`config.mk`:
```
export PLATFORM = asap7
export DESIGN_NAME = fm_nco_mod
export DESIGN_NICKNAME = d
export VERILOG_FILES = /design/src/rtl/fm_nco_mod.sv
export SDC_FILE = /design/constraint.sdc
export NUM_CORES = 1
export LEC_CHECK = 0
export ABC_AREA = 1
export BUFFER_PORTS_ARGS = -buffer_cell BUFx3_ASAP7_75t_R
export CORE_UTILIZATION = 40
export CORNER = BC
export DETAILED_ROUTE_END_ITERATION = 10
export SLEW_MARGIN = 20
export SYNTH_ARGS = -nofsm -noshare
export SYNTH_HDL_FRONTEND = slang
export SYNTH_SLANG_ARGS = --single-unit
```
`constraint.sdc`:
```
# times in ps, capacitances in fF
create_clock -name clk -period 270 [get_ports clk]
set_clock_uncertainty 10 [all_clocks]
set_input_delay 27 -clock clk [delete_from_list [all_inputs] [get_ports clk]]
set_output_delay 27 -clock clk [all_outputs]
set_load 0.5 [all_outputs]
```
`src/rtl/fm_nco_mod.sv`:
```
// -----------------------------------------------------------------------------
// fm_nco_mod
// NCO-based FM transmitter. Audio samples arrive in offset binary and queue in a
// small FIFO. A divider releases one sample per audio-sample period. Each
// released sample becomes a frequency control word: the carrier plus the signed
// audio, shifted left by DEV_SHIFT. The FCW drives a phase accumulator, and the
// accumulator MSB, registered, is the 1-bit RF output.
//
// Optional feature macro: FM_PREEMPH_EN
//   When defined, a first-order pre-emphasis stage is placed between the held
//   sample and the FCW mapping. This stage adds one register of latency.
//
// Ports
//   clk          in   1        system clock
//   rst_n        in   1        asynchronous active-low reset
//   en           in   1        1 = run divider/accumulator, 0 = freeze them
//   carrier_fcw  in   PHASE_W  carrier frequency control word
//   s_valid      in   1        audio sample valid
//   s_ready      out  1        FIFO not full
//   s_data       in   AUDIO_W  audio sample, offset binary
//   sample_tick  out  1        pulse at each audio-sample boundary
//   underrun     out  1        pulse when a tick finds the FIFO empty
//   phase_out    out  PHASE_W  phase accumulator value
//   fm_out       out  1        registered phase MSB
// -----------------------------------------------------------------------------
module fm_nco_mod #(
    parameter int AUDIO_W    = 10,
    parameter int PHASE_W    = 32,
    parameter int SAMPLE_DIV = 43334,
    parameter int DEV_SHIFT  = 8,
    parameter int DEPTH      = 4
) (
    input  logic               clk,
    input  logic               rst_n,
    input  logic               en,
    input  logic [PHASE_W-1:0] carrier_fcw,
    input  logic               s_valid,
    output logic               s_ready,
    input  logic [AUDIO_W-1:0] s_data,
    output logic               sample_tick,
    output logic               underrun,
    output logic [PHASE_W-1:0] phase_out,
    output logic               fm_out
);

    localparam int CNT_W = (SAMPLE_DIV > 2) ? $clog2(SAMPLE_DIV) : 1;
    localparam int PTR_W = $clog2(DEPTH);
    // The deviation is computed at a width that holds both the carrier word
    // and the (AUDIO_W+1)-bit mapped sample. Sign extension then stays correct
    // even when PHASE_W is narrower than the audio word.
    localparam int EXT_W = (PHASE_W > AUDIO_W + 1) ? PHASE_W : AUDIO_W + 1;

    localparam logic [CNT_W-1:0]   CNT_LAST  = CNT_W'(SAMPLE_DIV - 1);
    localparam logic [PTR_W:0]     FIFO_FULL = (PTR_W + 1)'(DEPTH);
    localparam logic [AUDIO_W-1:0] MID_SCALE = {1'b1, {(AUDIO_W - 1){1'b0}}};

    logic [CNT_W-1:0]   cnt_q;
    logic [AUDIO_W-1:0] mem_q [DEPTH];
    logic [PTR_W-1:0]   wr_ptr_q, rd_ptr_q;
    logic [PTR_W:0]     count_q;
    logic [AUDIO_W-1:0] cur_sample_q;
    logic [PHASE_W-1:0] fcw_q, fcw_d;
    logic [PHASE_W-1:0] phase_q;
    logic               fm_q;

    logic fifo_empty, push, pop;
    logic signed [AUDIO_W-1:0] off;
    logic signed [AUDIO_W:0]   mapped;
    logic signed [EXT_W-1:0]   dev_ext;
    logic signed [EXT_W-1:0]   dev_shifted;

    assign fifo_empty  = (count_q == '0);
    assign s_ready     = (count_q != FIFO_FULL);
    assign sample_tick = en && (cnt_q == CNT_LAST);
    assign underrun    = sample_tick && fifo_empty;
    assign push        = s_valid && s_ready;
    assign pop         = sample_tick && !fifo_empty;

    // Inverting the MSB converts offset binary to two's complement.
    assign off = $signed({~cur_sample_q[AUDIO_W-1], cur_sample_q[AUDIO_W-2:0]});

`ifdef FM_PREEMPH_EN
    logic signed [AUDIO_W-1:0] off_prev_q;
    logic signed [AUDIO_W:0]   emph_q;
    logic signed [AUDIO_W+1:0] diff, emph_sum;
    logic signed [AUDIO_W:0]   emph_d;

    // y = off + (off - off_prev)/4. The result saturates to AUDIO_W+1 bits
    // whenever the two top bits of the wider sum disagree.
    always_comb begin
        diff     = (AUDIO_W + 2)'(off) - (AUDIO_W + 2)'(off_prev_q);
        emph_sum = (AUDIO_W + 2)'(off) + (diff >>> 2);
        emph_d   = emph_sum[AUDIO_W:0];
        if (emph_sum[AUDIO_W+1] != emph_sum[AUDIO_W]) begin
            emph_d = emph_sum[AUDIO_W+1] ? {1'b1, {AUDIO_W{1'b0}}}
                                         : {1'b0, {AUDIO_W{1'b1}}};
        end
    end

    // off_prev captures the outgoing sample on each tick, so after the tick
    // the difference is taken between consecutive samples.
    always_ff @(posedge clk or negedge rst_n) begin
        if (!rst_n) begin
            off_prev_q <= '0;
            emph_q     <= '0;
        end else begin
            if (sample_tick) off_prev_q <= off;
            if (en)          emph_q     <= emph_d;
        end
    end

    assign mapped = emph_q;
`else
    assign mapped = (AUDIO_W + 1)'(off);
`endif

    always_comb begin
        dev_ext     = EXT_W'(mapped);
        dev_shifted = dev_ext <<< DEV_SHIFT;
        fcw_d       = carrier_fcw + dev_shifted[PHASE_W-1:0];
    end

    // The FIFO storage is written without a reset. Entries are only read
    // after they have been pushed.
    always_ff @(posedge clk) begin
        if (push) mem_q[wr_ptr_q] <= s_data;
    end

    // Control state. Pushes are accepted even while en is low. A pop, and with
    // it the update of the held sample, happens only on a tick that finds data.
    always_ff @(posedge clk or negedge rst_n) begin
        if (!rst_n) begin
            cnt_q        <= '0;
            wr_ptr_q     <= '0;
            rd_ptr_q     <= '0;
            count_q      <= '0;
            cur_sample_q <= MID_SCALE;
            fcw_q        <= '0;
            phase_q      <= '0;
            fm_q         <= 1'b0;
        end else begin
            if (push) wr_ptr_q <= wr_ptr_q + 1'b1;
            if (pop) begin
                rd_ptr_q     <= rd_ptr_q + 1'b1;
                cur_sample_q <= mem_q[rd_ptr_q];
            end
            if (push && !pop)      count_q <= count_q + 1'b1;
            else if (pop && !push) count_q <= count_q - 1'b1;

            if (en) begin
                cnt_q   <= sample_tick ? '0 : cnt_q + 1'b1;
                fcw_q   <= fcw_d;
                phase_q <= phase_q + fcw_q;
                fm_q    <= phase_q[PHASE_W-1];
            end
        end
    end

    assign phase_out = phase_q;
    assign fm_out    = fm_q;

endmodule

```
==> results of run 1 <==
worst min path at each step:
| stage | from | end | cells past startpoint |
|---|---|---|---|
| 2_1_floorplan | rst_n | cur_sample_q[9]$_DFFE_PN1P_ | 0 |
| 3_3_place_gp | carrier_fcw[2] | fcw_q[2]$_DFFE_PN0P_ | 2 |
| 3_5_place_dp | carrier_fcw[6] | fcw_q[6]$_DFFE_PN0P_ | 2 |
| 4_1_cts | carrier_fcw[8] | fcw_q[8]$_DFFE_PN0P_ | 6 |
| 5_1_grt | carrier_fcw[8] | fcw_q[8]$_DFFE_PN0P_ | 6 |
| 6_report | carrier_fcw[8] | fcw_q[8]$_DFFE_PN0P_ | 6 |
report_power, final:
part	internal [mW]	total (mW)	switching, mW
Clock	0.442	0.828	0.387
Sequential	1.14	1.52	0.375
Combinational	1.44	2.98	1.54
sequential cells by signal (all words and copies together), names as in the netlist:
signal / cells
count_q: 3
phase_out: 32
fm_out: 1
cnt_q: 16
rd_ptr_q: 2
cur_sample_q: 10
wr_ptr_q: 2
mem_q: 40
fcw_q: 32
final cells by class:
| type | instances | share of cell area, % |
|---|---|---|
| Tap cell | 152 | 2.23 |
| Inverter | 163 | 3.61 |
| Tie cell | 98 | 2.15 |
| Timing Repair Buffer | 209 | 8.54 |
| Clock inverter | 14 | 1.37 |
| Clock buffer | 18 | 1.91 |
| Sequential cell | 138 | 24.5 |
| Multi-Input combinational cell | 1025 | 55.7 |
cells by family (layout without fill, tap and decap cells):
group	count (synthesis)	in the layout	synth area share (%)
flops	138	138	28.4
fa+ha+maj	3	3	0.313
compound gates	363	363	23.2
buf+inv	229	404	7.32
simple gates	523	523	28.1
xor+xnor	136	136	12.7
other cells	1	98	0.0254
through the flow:
stage | TNS, ps | instance area [sq um] | worst slack (ps) | std cells
final | 0 | 199 | 6.83 | 1817
after global routing | -4.60 | 199 | -4.60 | 1817
after CTS | 0 | 198 | 1.19 | 1807
after detailed placement | 0 | 185 | 21.6 | 1678
after global placement | 0 | 185 | 23.2 | 1678
after floorplan | 0 | 176 | 31.9 | 1490
synth_stat cells, types with 2 or more instances:
| master | n |
|---|---|
| DFFHQNx1 | 40 |
| XOR2x1 | 2 |
| AND2x2 | 27 |
| XOR2x2 | 94 |
| NAND2x1 | 229 |
| DFFASRHQNx1 | 98 |
| NOR2x2 | 6 |
| INVx1 | 161 |
| AOI211x1 | 2 |
| FAx1 | 2 |
| NOR3x1 | 12 |
| OR5x1 | 2 |
| BUFx2 | 42 |
| OAI21x1 | 131 |
| XNOR2x1 | 2 |
| AO21x2 | 2 |
| AOI21x1 | 91 |
| AND5x1 | 2 |
| OR2x2 | 7 |
| OA21x2 | 56 |
| AO32x1 | 4 |
| AOI22x1 | 2 |
| NAND3x1 | 10 |
| AND4x1 | 6 |
| NOR2x1 | 196 |
| AND3x1 | 14 |
| AO221x1 | 6 |
| OR4x1 | 5 |
| XNOR2x2 | 38 |
| AO21x1 | 66 |
| NAND2x2 | 6 |
| BUFx3 | 21 |
what timing repair did:
action | in CTS | in global routing
endpoints found under the setup margin | 1 | 2
cloned | 0 | 0
hold buffers | 97 | 4
setup buffers | 0 | 6
endpoints found under the hold margin | 113 | 5
gates resized for setup | 1 | 0
pin swaps | 0 | 2
worst max-delay path, stage by stage (launching register included):
cell and delay (ps):
DFFASRHQNx1 61, AND4x1 23, NAND3x1 19, NOR2x2 21, AND2x2 22, BUFx3 12
per-layer routing:
metal	GRT usage (%)	up-vias	routed length, um
M6	0	0	0
M3	17.1	356	1740
M4	2.53	69	217
M5	1.49	0	53
M2	20.1	6541	1470
M1	-	4833	-
M7	0	-	0
==> out/metrics.cfg, run 1 <==
[synthesis]
ys_types=43
ys_top_cells_by_area=DFFASRHQNx1 22%, NAND2x1 12%, NOR2x1 10%
synth-main-ff-cell=DFFASRHQNx1
synth_seq_cells=138
syn_avg_cell_area_sq_um=0.124
yosys_warnings=1
ys_seq_area_share_pct=28.4
syn-cell-area_sq_um=172
synthCells=1393
synth_top_cell_by_area=DFFASRHQNx1
async_flop_share_pct=71.0
synth_top_area_share_pct=21.6

[floorplan]
ioPinCount=82
die_w_um=22.7
fp.dieH_um=22.7
initial_core_util_pct=40.6
num_rows=76
die_area_sq_um=517
core_region_area_sq_um=424

[grt]
first_global_vias=11035
grt-ovfl-total=0
grt_pass1_wl_mm=5.53
grt_usage_pct=8.46
grt_max_degree=103

[clock_network]
clk_latency_ps=67
clk_pin_slew_ps=17
clock_path_buffers=2
cts_tree=built
htree_levels=4
numCtsBuffers=17
cts_root_buffer=BUFx4
cts.sinks=138

[worst_setup_path]
rr_startpoint=count_q[1]$_DFFE_PN0P_
regToRegEndpoint=mem_q[1][9]$_DFFE_PP_
worstSetupEndpoint=underrun
critPathLaunch=cnt_q[9]$_DFFE_PN0P_
r2r_setup_slack_ps=15
reg2regPathDepth=10
path_class=flop to output port
timing.critical_path.from_type=flop
critical_path_required_ps=233
crit_arrival_ps=226
end_kind=output port
crit_path_max_fanout=7

[drt]
route.detailed.drc=0
postRouteAntennaNets=0
drtIter0Drc=150
route.vias.total=11799
vias_per_cell=6.49
firstDrtPassIters=4
wirelength_mm=3.48
wire_per_inst_um=1.92

[layout]
multi_input_area_sq_um=111
antenna_cells=0
nFillCells=2269
final-seq-area_sq_um=48.8
finalNetCount=1700
drive_above_1_share_pct=29.0
syn2layout_area_growth_pct=15.6
layout_commonest_cell=NAND2x1
post-route-util_pct=46.9
final_cell_mix=229 x NAND2x1, 196 x NOR2x1, 160 x INVx1

[place]
gp_congestion=0.568
dp.final_hpwl_mm=2.78
port-buffer-count=81

[sta]
fmax_mhz=3800
worst_slew_pin_slew_ps=227
timing.hold.ws_ps=4.88
finalHoldViolations=0
relSlewSlack_pct=29.0
period_needed_ps=263
finalSetupViolations=0
period_share_pct=97.5
rsz0062_at_grt=true
slew_viol_final=0

[pwr]
ir_worst_vdd_mv=8.64
leakage_nw=114
power.density_nw_per_um2=26800
power.total_mw=5.33

[hold_path]
hold_path.class=primary input to flop

[status]
status=finished clean

[job]
drv_cap=0

No activity file was read; power rests on OpenSTA's default activity.
==> inputs of run 2 (changes only) <==
--- a/config.mk
+++ b/config.mk
@@ -9,6 +9,7 @@
 export BUFFER_PORTS_ARGS = -buffer_cell BUFx3_ASAP7_75t_R
 export CORE_UTILIZATION = 40
 export CORNER = BC
+export CTS_BUF_LIST = BUFx4_ASAP7_75t_R BUFx8_ASAP7_75t_R
 export DETAILED_ROUTE_END_ITERATION = 10
 export SLEW_MARGIN = 20
 export SYNTH_ARGS = -nofsm -noshare
==> out/metrics.cfg, run 2 (same netlist as run 1, synthesis figures left out) <==
[layout]
finalNetCount=1698  ; was 1700
syn2layout_area_growth_pct=15.0  ; was 15.6%
drive_above_1_share_pct=28.9  ; was 29.0%
layout_commonest_cell=NAND2x1  ; unchanged
top_register=mem_q  ; unchanged
post-route-util_pct=46.7  ; was 46.9%
final_cell_mix=229 x NAND2x1, 196 x NOR2x1, 160 x INVx1  ; unchanged
nFillCells=2277  ; was 2269
largest_reg_flops=40  ; unchanged
antenna_cells=0  ; unchanged

[status]
status=finished clean  ; unchanged

[worst_setup_path]
end_kind=output port  ; unchanged
slowest_delay_ps=48  ; was 61 ps
critPathLaunch=cnt_q[11]$_DFFE_PN0P_  ; was cnt_q[9]$_DFFE_PN0P_
worstSetupEndpoint=underrun  ; unchanged
crit_family=simple AND/OR/NAND/NOR gates  ; unchanged
r2r_setup_slack_ps=17  ; was 15 ps
critical_path_required_ps=233  ; about the same
crit_path_max_fanout=7  ; unchanged
crit_cells=6  ; was 5
critPathSlowestCell=DFFASRHQNx1  ; unchanged
reg2regPathDepth=10  ; unchanged
crit_arrival_ps=221  ; was 226 ps
path_class=flop to output port  ; unchanged
rr_startpoint=phase_out[0]$_DFFE_PN0P_  ; was count_q[1]$_DFFE_PN0P_
timing.critical_path.from_type=flop  ; unchanged
path_cells=INVx1 > AND4x1 > NAND3x1 > NOR2x2 > AND2x2 > BUFx3  ; was AND4x1 > NAND3x1 > NOR2x2 > AND2x2 > BUFx3
path_buf_inv=2  ; was 1
regToRegEndpoint=phase_out[20]$_DFFE_PN0P_  ; was mem_q[1][9]$_DFFE_PP_

[floorplan]
num_rows=76  ; unchanged
fp.dieH_um=22.7  ; unchanged
ioPinCount=82  ; unchanged
die_area_sq_um=517  ; unchanged
initial_core_util_pct=40.6  ; unchanged
core_region_area_sq_um=424  ; unchanged
die_w_um=22.7  ; unchanged

[clock_network]
clk_pin_slew_ps=19  ; was 17 ps
htree_levels=4  ; unchanged
cts_root_buffer=BUFx4  ; unchanged
clock_path_buffers=2  ; unchanged
numCtsBuffers=17  ; unchanged
clk_latency_ps=63  ; was 67 ps
cts_tree=built  ; unchanged
cts.sinks=138  ; unchanged

[sta]
worst_slew_pin_slew_ps=230  ; was 227 ps
relSlewSlack_pct=28.0  ; was 29.0%
finalSetupViolations=0  ; unchanged
period_needed_ps=258  ; was 263 ps
worst_slack_ps=11.7  ; was 6.83 ps
timing.hold.ws_ps=6.97  ; was 4.88 ps
period_share_pct=95.7  ; was 97.5%
fmax_mhz=3870  ; was 3800 MHz
finalHoldViolations=0  ; unchanged
slew_viol_final=0  ; unchanged

[drt]
postRouteAntennaNets=0  ; unchanged
drtIter0Drc=141  ; was 150
wl_m2_mm=1.46  ; was 1.47 mm
firstDrtPassIters=4  ; unchanged
route.detailed.drc=0  ; unchanged
wire_per_inst_um=1.92  ; about the same
wl_m3_mm=1.75  ; was 1.74 mm
wirelength_mm=3.48  ; about the same
vias_per_cell=6.51  ; was 6.49
route.vias.total=11817  ; was 11799
m4_length_um=210  ; was 217 um

[grt]
grt_pass1_wl_mm=5.52  ; was 5.53 mm
grt-ovfl-total=0  ; unchanged
grt_usage_pct=8.43  ; was 8.46%
first_global_vias=11009  ; was 11035
grt_max_degree=103  ; unchanged

[pwr]
pwr-share-comb_pct=57.7  ; was 56.0%
leakage_nw=113  ; was 114 nW
p_switching_mw=2.30  ; was 2.31 mW
ir_worst_vdd_mv=8.52  ; was 8.64 mV
p_clk_share_pct=13.3  ; was 15.5%
p_sw_share_pct=44.0  ; was 43.3%
internal-power_mw=2.92  ; was 3.02 mW
power.density_nw_per_um2=26300  ; was 26800 nW/um^2
pwr-share-seq_pct=29.0  ; was 28.5%

[place]
dp.final_hpwl_mm=2.78  ; unchanged
port-buffer-count=81  ; unchanged
pre_cts_slack_ps=21.6  ; unchanged
gp_congestion=0.568  ; unchanged

[job]
drv_cap=0  ; unchanged

[hold_path]
hold_path.class=primary input to flop  ; unchanged

-- run 2: changes by cell type in the layout (fill, tap and decap cells not counted) --
cell,change
BUFx24,-1
BUFx2,-8
BUFx8,+16
BUFx10,-16
BUFx3,+6
INVx4,+1
-- run 2: final cells by class --
class | instances | area, sq um | share of cell area, %
clock inverters | 15 | 2.81 | 1.42
repair buffers | 207 | 16.9 | 8.55
well taps | 152 | 4.43 | 2.24
tie cells | 98 | 4.29 | 2.16
inverters | 163 | 7.19 | 3.63
multi-input cells | 1025 | 111 | 55.9
clock buffers | 17 | 2.90 | 1.46
flip-flops and latches | 138 | 48.8 | 24.6
-- run 2: what timing repair did --
| item | 4_1_cts | 5_1_grt |
|---|---|---|
| hold endpoints to repair | 99 | 1 |
| endpoints found under the setup margin | 0 | 1 |
| resized for setup | 0 | 1 |
| hold buffers | 92 | 1 |
| setup buffers | 0 | 12 |
-- run 2: worst min path at each step --
stage	from	end	slack, ps	depth (start not counted)
6_report	carrier_fcw[23]	fcw_q[23]$_DFFE_PN0P_	7	4
5_1_grt	s_data[5]	mem_q[2][5]$_DFFE_PP_	1	5
4_1_cts	rst_n	phase_out[28]$_DFFE_PN0P_	0.2	5
3_5_place_dp	carrier_fcw[6]	fcw_q[6]$_DFFE_PN0P_	31	2
3_3_place_gp	carrier_fcw[2]	fcw_q[2]$_DFFE_PN0P_	31	2
2_1_floorplan	rst_n	cur_sample_q[9]$_DFFE_PN1P_	-9	0
-- run 2: power by group through the flow --
stage / logic, mW / registers (mW) / clock network (mW)
final: 3.01 / 1.51 / 0.695
after floorplan: 2.65 / 1.40 / 0
after global routing: 3.16 / 1.54 / 0.737
after global placement: 2.90 / 1.54 / 0
after detailed placement: 2.91 / 1.54 / 0
after CTS: 2.98 / 1.52 / 0.708
-- run 2: per-stage QoR --
| stage | cell area [sq um] | TNS, ps | total power [mW] | cells |
|---|---|---|---|---|
| 6_report | 198 | 0 | 5.22 | 1815 |
| 3_3_place_gp | 185 | 0 | 4.44 | 1678 |
| 3_5_place_dp | 185 | 0 | 4.46 | 1678 |
| 4_1_cts | 197 | 0 | 5.21 | 1802 |
| 5_1_grt | 198 | -1.40 | 5.44 | 1815 |
| 2_1_floorplan | 176 | 0 | 4.05 | 1490 |
-- run 2: routing by layer --
layer | GRT usage, % | up-vias | share of wire [%]
M7 | 0 | - | 0
M6 | 0 | 0 | 0
M5 | 1.49 | 0 | 1.5
M4 | 2.52 | 67 | 6.0
M3 | 17.0 | 356 | 50
M2 | 20.0 | 6566 | 42
M1 | - | 4828 | -
-- run 2: worst min-delay path, delay by kind of cell --
kind,cells,cell delay [ps]
xor+xnor,2,35
compound gates,1,17
buf+inv,1,11
==> inputs of run 3 (changes only) <==
--- a/config.mk
+++ b/config.mk
@@ -5,7 +5,6 @@
 export SDC_FILE = /design/constraint.sdc
 export NUM_CORES = 1
 export LEC_CHECK = 0
-export ABC_AREA = 1
 export BUFFER_PORTS_ARGS = -buffer_cell BUFx3_ASAP7_75t_R
 export CORE_UTILIZATION = 40
 export CORNER = BC
==> constraint.sdc (replaced) <==
# times in ps, capacitances in fF
create_clock -name clk -period 270 [get_ports clk]
set_clock_uncertainty 10 [all_clocks]
set_input_delay 54 -clock clk [delete_from_list [all_inputs] [get_ports clk]]
set_output_delay 54 -clock clk [all_outputs]
set_load 0.5 [all_outputs]
==> out/metrics.cfg, run 3 <==
[status]
status=finished, violations left  ; was finished clean
violations=negative setup slack

[layout]
largest_reg_flops=40  ; unchanged
finalNetCount=1466  ; was 1698
final-seq-area_sq_um=48.8  ; unchanged
antenna_cells=0  ; unchanged
layout_commonest_cell=BUFx3  ; was NAND2x1
syn2layout_area_growth_pct=17.3  ; was 15.0%
top_register=mem_q  ; unchanged
post-route-util_pct=47.6  ; was 46.7%
final_area_sq_um=181  ; was 198 sq um
multi_input_area_sq_um=94.7  ; was 111 sq um
nFillCells=1983  ; was 2277
drive_above_1_share_pct=44.0  ; was 28.9%
final_cell_mix=186 x BUFx3, 103 x AO21x1, 100 x INVx1  ; was 229 x NAND2x1, 196 x NOR2x1, 160 x INVx1

[clock_network]
cts.sinks=138  ; unchanged
clock_path_buffers=2  ; unchanged
clk_latency_ps=61  ; was 63 ps
clk_pin_slew_ps=15  ; was 19 ps
numCtsBuffers=17  ; unchanged
cts_root_buffer=BUFx4  ; unchanged
cts_tree=built  ; unchanged
htree_levels=4  ; unchanged

[synthesis]
yosys_warnings=1  ; unchanged
ys_top_cells_by_area=DFFASRHQNx1 24%, XNOR2x2 9.0%, DFFHQNx1 7.6%  ; was DFFASRHQNx1 22%, NAND2x1 12%, NOR2x1 10%
synth_top_cell_by_area=DFFASRHQNx1  ; unchanged
ys_top_cells_by_count=105 x AO21x1, 105 x INVx1, 98 x DFFASRHQNx1, 86 x XNOR2x2, 84 x NOR2x1  ; was 229 x NAND2x1, 196 x NOR2x1, 161 x INVx1, 131 x OAI21x1, 98 x DFFASRHQNx1
synth-main-ff-cell=DFFASRHQNx1  ; unchanged
ys_types=50  ; was 43
synthCells=1167  ; was 1393
syn-cell-area_sq_um=154  ; was 172 sq um
async_flop_share_pct=71.0  ; unchanged
ys_seq_area_share_pct=31.7  ; was 28.4%
synth_top_area_share_pct=24.1  ; was 21.6%
syn_avg_cell_area_sq_um=0.132  ; was 0.124 sq um
synth_seq_cells=138  ; unchanged

[place]
dp.final_hpwl_mm=2.37  ; was 2.78 mm
gp_congestion=0.564  ; was 0.568
placed_cell_area_sq_um=172  ; was 185 sq um
pre_cts_slack_ps=-10.8  ; was 21.6 ps
port-buffer-count=81  ; unchanged

[sta]
slew_viol_final=0  ; unchanged
timing.hold.ws_ps=4.66  ; was 6.97 ps
rsz0062_at_grt=true
finalSetupViolations=3  ; was 0
period_share_pct=105  ; was 95.7%
worst_slack_ps=-13.6  ; was 11.7 ps
period_needed_ps=284  ; was 258 ps
worst_slew_pin_slew_ps=172  ; was 230 ps
fmax_mhz=3530  ; was 3870 MHz
finalHoldViolations=0  ; unchanged
relSlewSlack_pct=46.2  ; was 28.0%

[floorplan]
die_w_um=21.6  ; was 22.7 um
core_region_area_sq_um=380  ; was 424 sq um
fp.dieH_um=21.6  ; was 22.7 um
die_area_sq_um=468  ; was 517 sq um
initial_core_util_pct=40.5  ; was 40.6%
num_rows=72  ; was 76
ioPinCount=82  ; unchanged

[drt]
route.detailed.drc=0  ; unchanged
firstDrtPassIters=4  ; unchanged
wirelength_mm=3.06  ; was 3.48 mm
wl_m2_mm=1.33  ; was 1.46 mm
vias_per_cell=6.79  ; was 6.51
route.vias.total=10694  ; was 11817
m4_length_um=214  ; was 210 um
wire_per_inst_um=1.94  ; was 1.92 um
postRouteAntennaNets=0  ; unchanged
drtIter0Drc=174  ; was 141
wl_m3_mm=1.44  ; was 1.75 mm

[job]
drv_cap=0  ; unchanged

[grt]
grt-ovfl-total=0  ; unchanged
grt_max_degree=78  ; was 103
grt_pass1_wl_mm=4.92  ; was 5.52 mm
first_global_vias=9809  ; was 11009
grt_usage_pct=8.18  ; was 8.43%

[worst_setup_path]
rr_startpoint=fcw_q[0]$_DFFE_PN0P_  ; was phase_out[0]$_DFFE_PN0P_
reg2regPathDepth=10  ; unchanged
end_kind=output port  ; unchanged
timing.critical_path.from_type=flop  ; unchanged
regToRegEndpoint=phase_out[16]$_DFFE_PN0P_  ; was phase_out[20]$_DFFE_PN0P_
critical_path_required_ps=206  ; was 233 ps
critPathLaunch=cnt_q[0]$_DFFE_PN0P_  ; was cnt_q[11]$_DFFE_PN0P_
crit_arrival_ps=220  ; was 221 ps
path_class=flop to output port  ; unchanged
crit_path_max_fanout=3  ; was 7
r2r_setup_slack_ps=-1  ; was 17 ps

[pwr]
ir_worst_vdd_mv=6.67  ; was 8.52 mV
power.total_mw=5.14  ; was 5.22 mW
power.density_nw_per_um2=28400  ; was 26300 nW/um^2
leakage_nw=113  ; about the same

[hold_path]
hold_path.class=primary input to async pin  ; was primary input to flop

## run 3: cells by family (layout without fill, tap and decap cells)
kind of cell               after synthesis  in the layout  synth area share (%)
AOI/OAI and AO/OA                      279            279                  20.3
buffers and inverters                  180            347                  6.88
DFF                                    138            138                  31.7
adders and majority gates               31             31                  2.73
xor gates and xnor gates               142            142                  14.9
other                                    1             98                0.0284
and+or+nand+nor                        396            396                  23.5
## run 3: worst max path at each step
stage / end / slack [ps] / depth (start not counted)
3_5_place_dp: phase_out[24]$_DFFE_PN0P_ / -11 / 8
3_3_place_gp: phase_out[24]$_DFFE_PN0P_ / -5 / 8
2_1_floorplan: phase_out[16]$_DFFE_PN0P_ / -7 / 10
6_report: underrun / -14 / 7
4_1_cts: underrun / -16 / 6
5_1_grt: underrun / -24 / 7
## run 3: worst max-delay path, stage by stage, from the launching register on
cell         delay [ps]
DFFASRHQNx1          48
INVx2                11
NAND2x1               8
OR3x1                26
OR4x1                31
INVx2                10
AND2x2               15
BUFx3                11
## run 3: where the power goes
| group | total, mW | switching [mW] | internal (mW) | leakage (nW) |
|---|---|---|---|---|
| Sequential | 1.44 | 0.278 | 1.17 | 17.8 |
| Combinational | 2.98 | 1.27 | 1.71 | 91.3 |
| Clock | 0.713 | 0.373 | 0.340 | 3.95 |
## run 3: timing repair
action / 4_1_cts / 5_1_grt
hold buffers: 16 / 0
setup endpoints to repair: 9 / 19
setup buffers: 14 / 13
resized for setup: 5 / 2
hold endpoints to repair: 77 / 0
pin swaps: 9 / 14
## run 3: per-stage QoR
step	setup TNS [ps]	instances
finish	-15.0	1575
global route	-71.6	1575
CTS	-23.9	1562
detailed placement	-29.5	1501
global placement	-12.4	1501
floorplan	-9.03	1264
## run 3: area by class of cell
cell class	count	share of cell area, %
clock buffers	18	1.70
clock inverters	14	1.42
inverters	107	2.65
multi-input cells	848	52.4
flip-flops and latches	138	27.0
well taps	144	2.32
tie cells	98	2.37
repair buffers	208	10.1
## run 3: metal layers
metal	part of all wire (%)	track usage [%]	vias up
M2	43	20.0	5901
M3	47	15.8	430
M5	2.5	2.00	0
M6	0	0	0
M1	-	-	4298
M4	7.0	2.19	65
M7	0	0	-
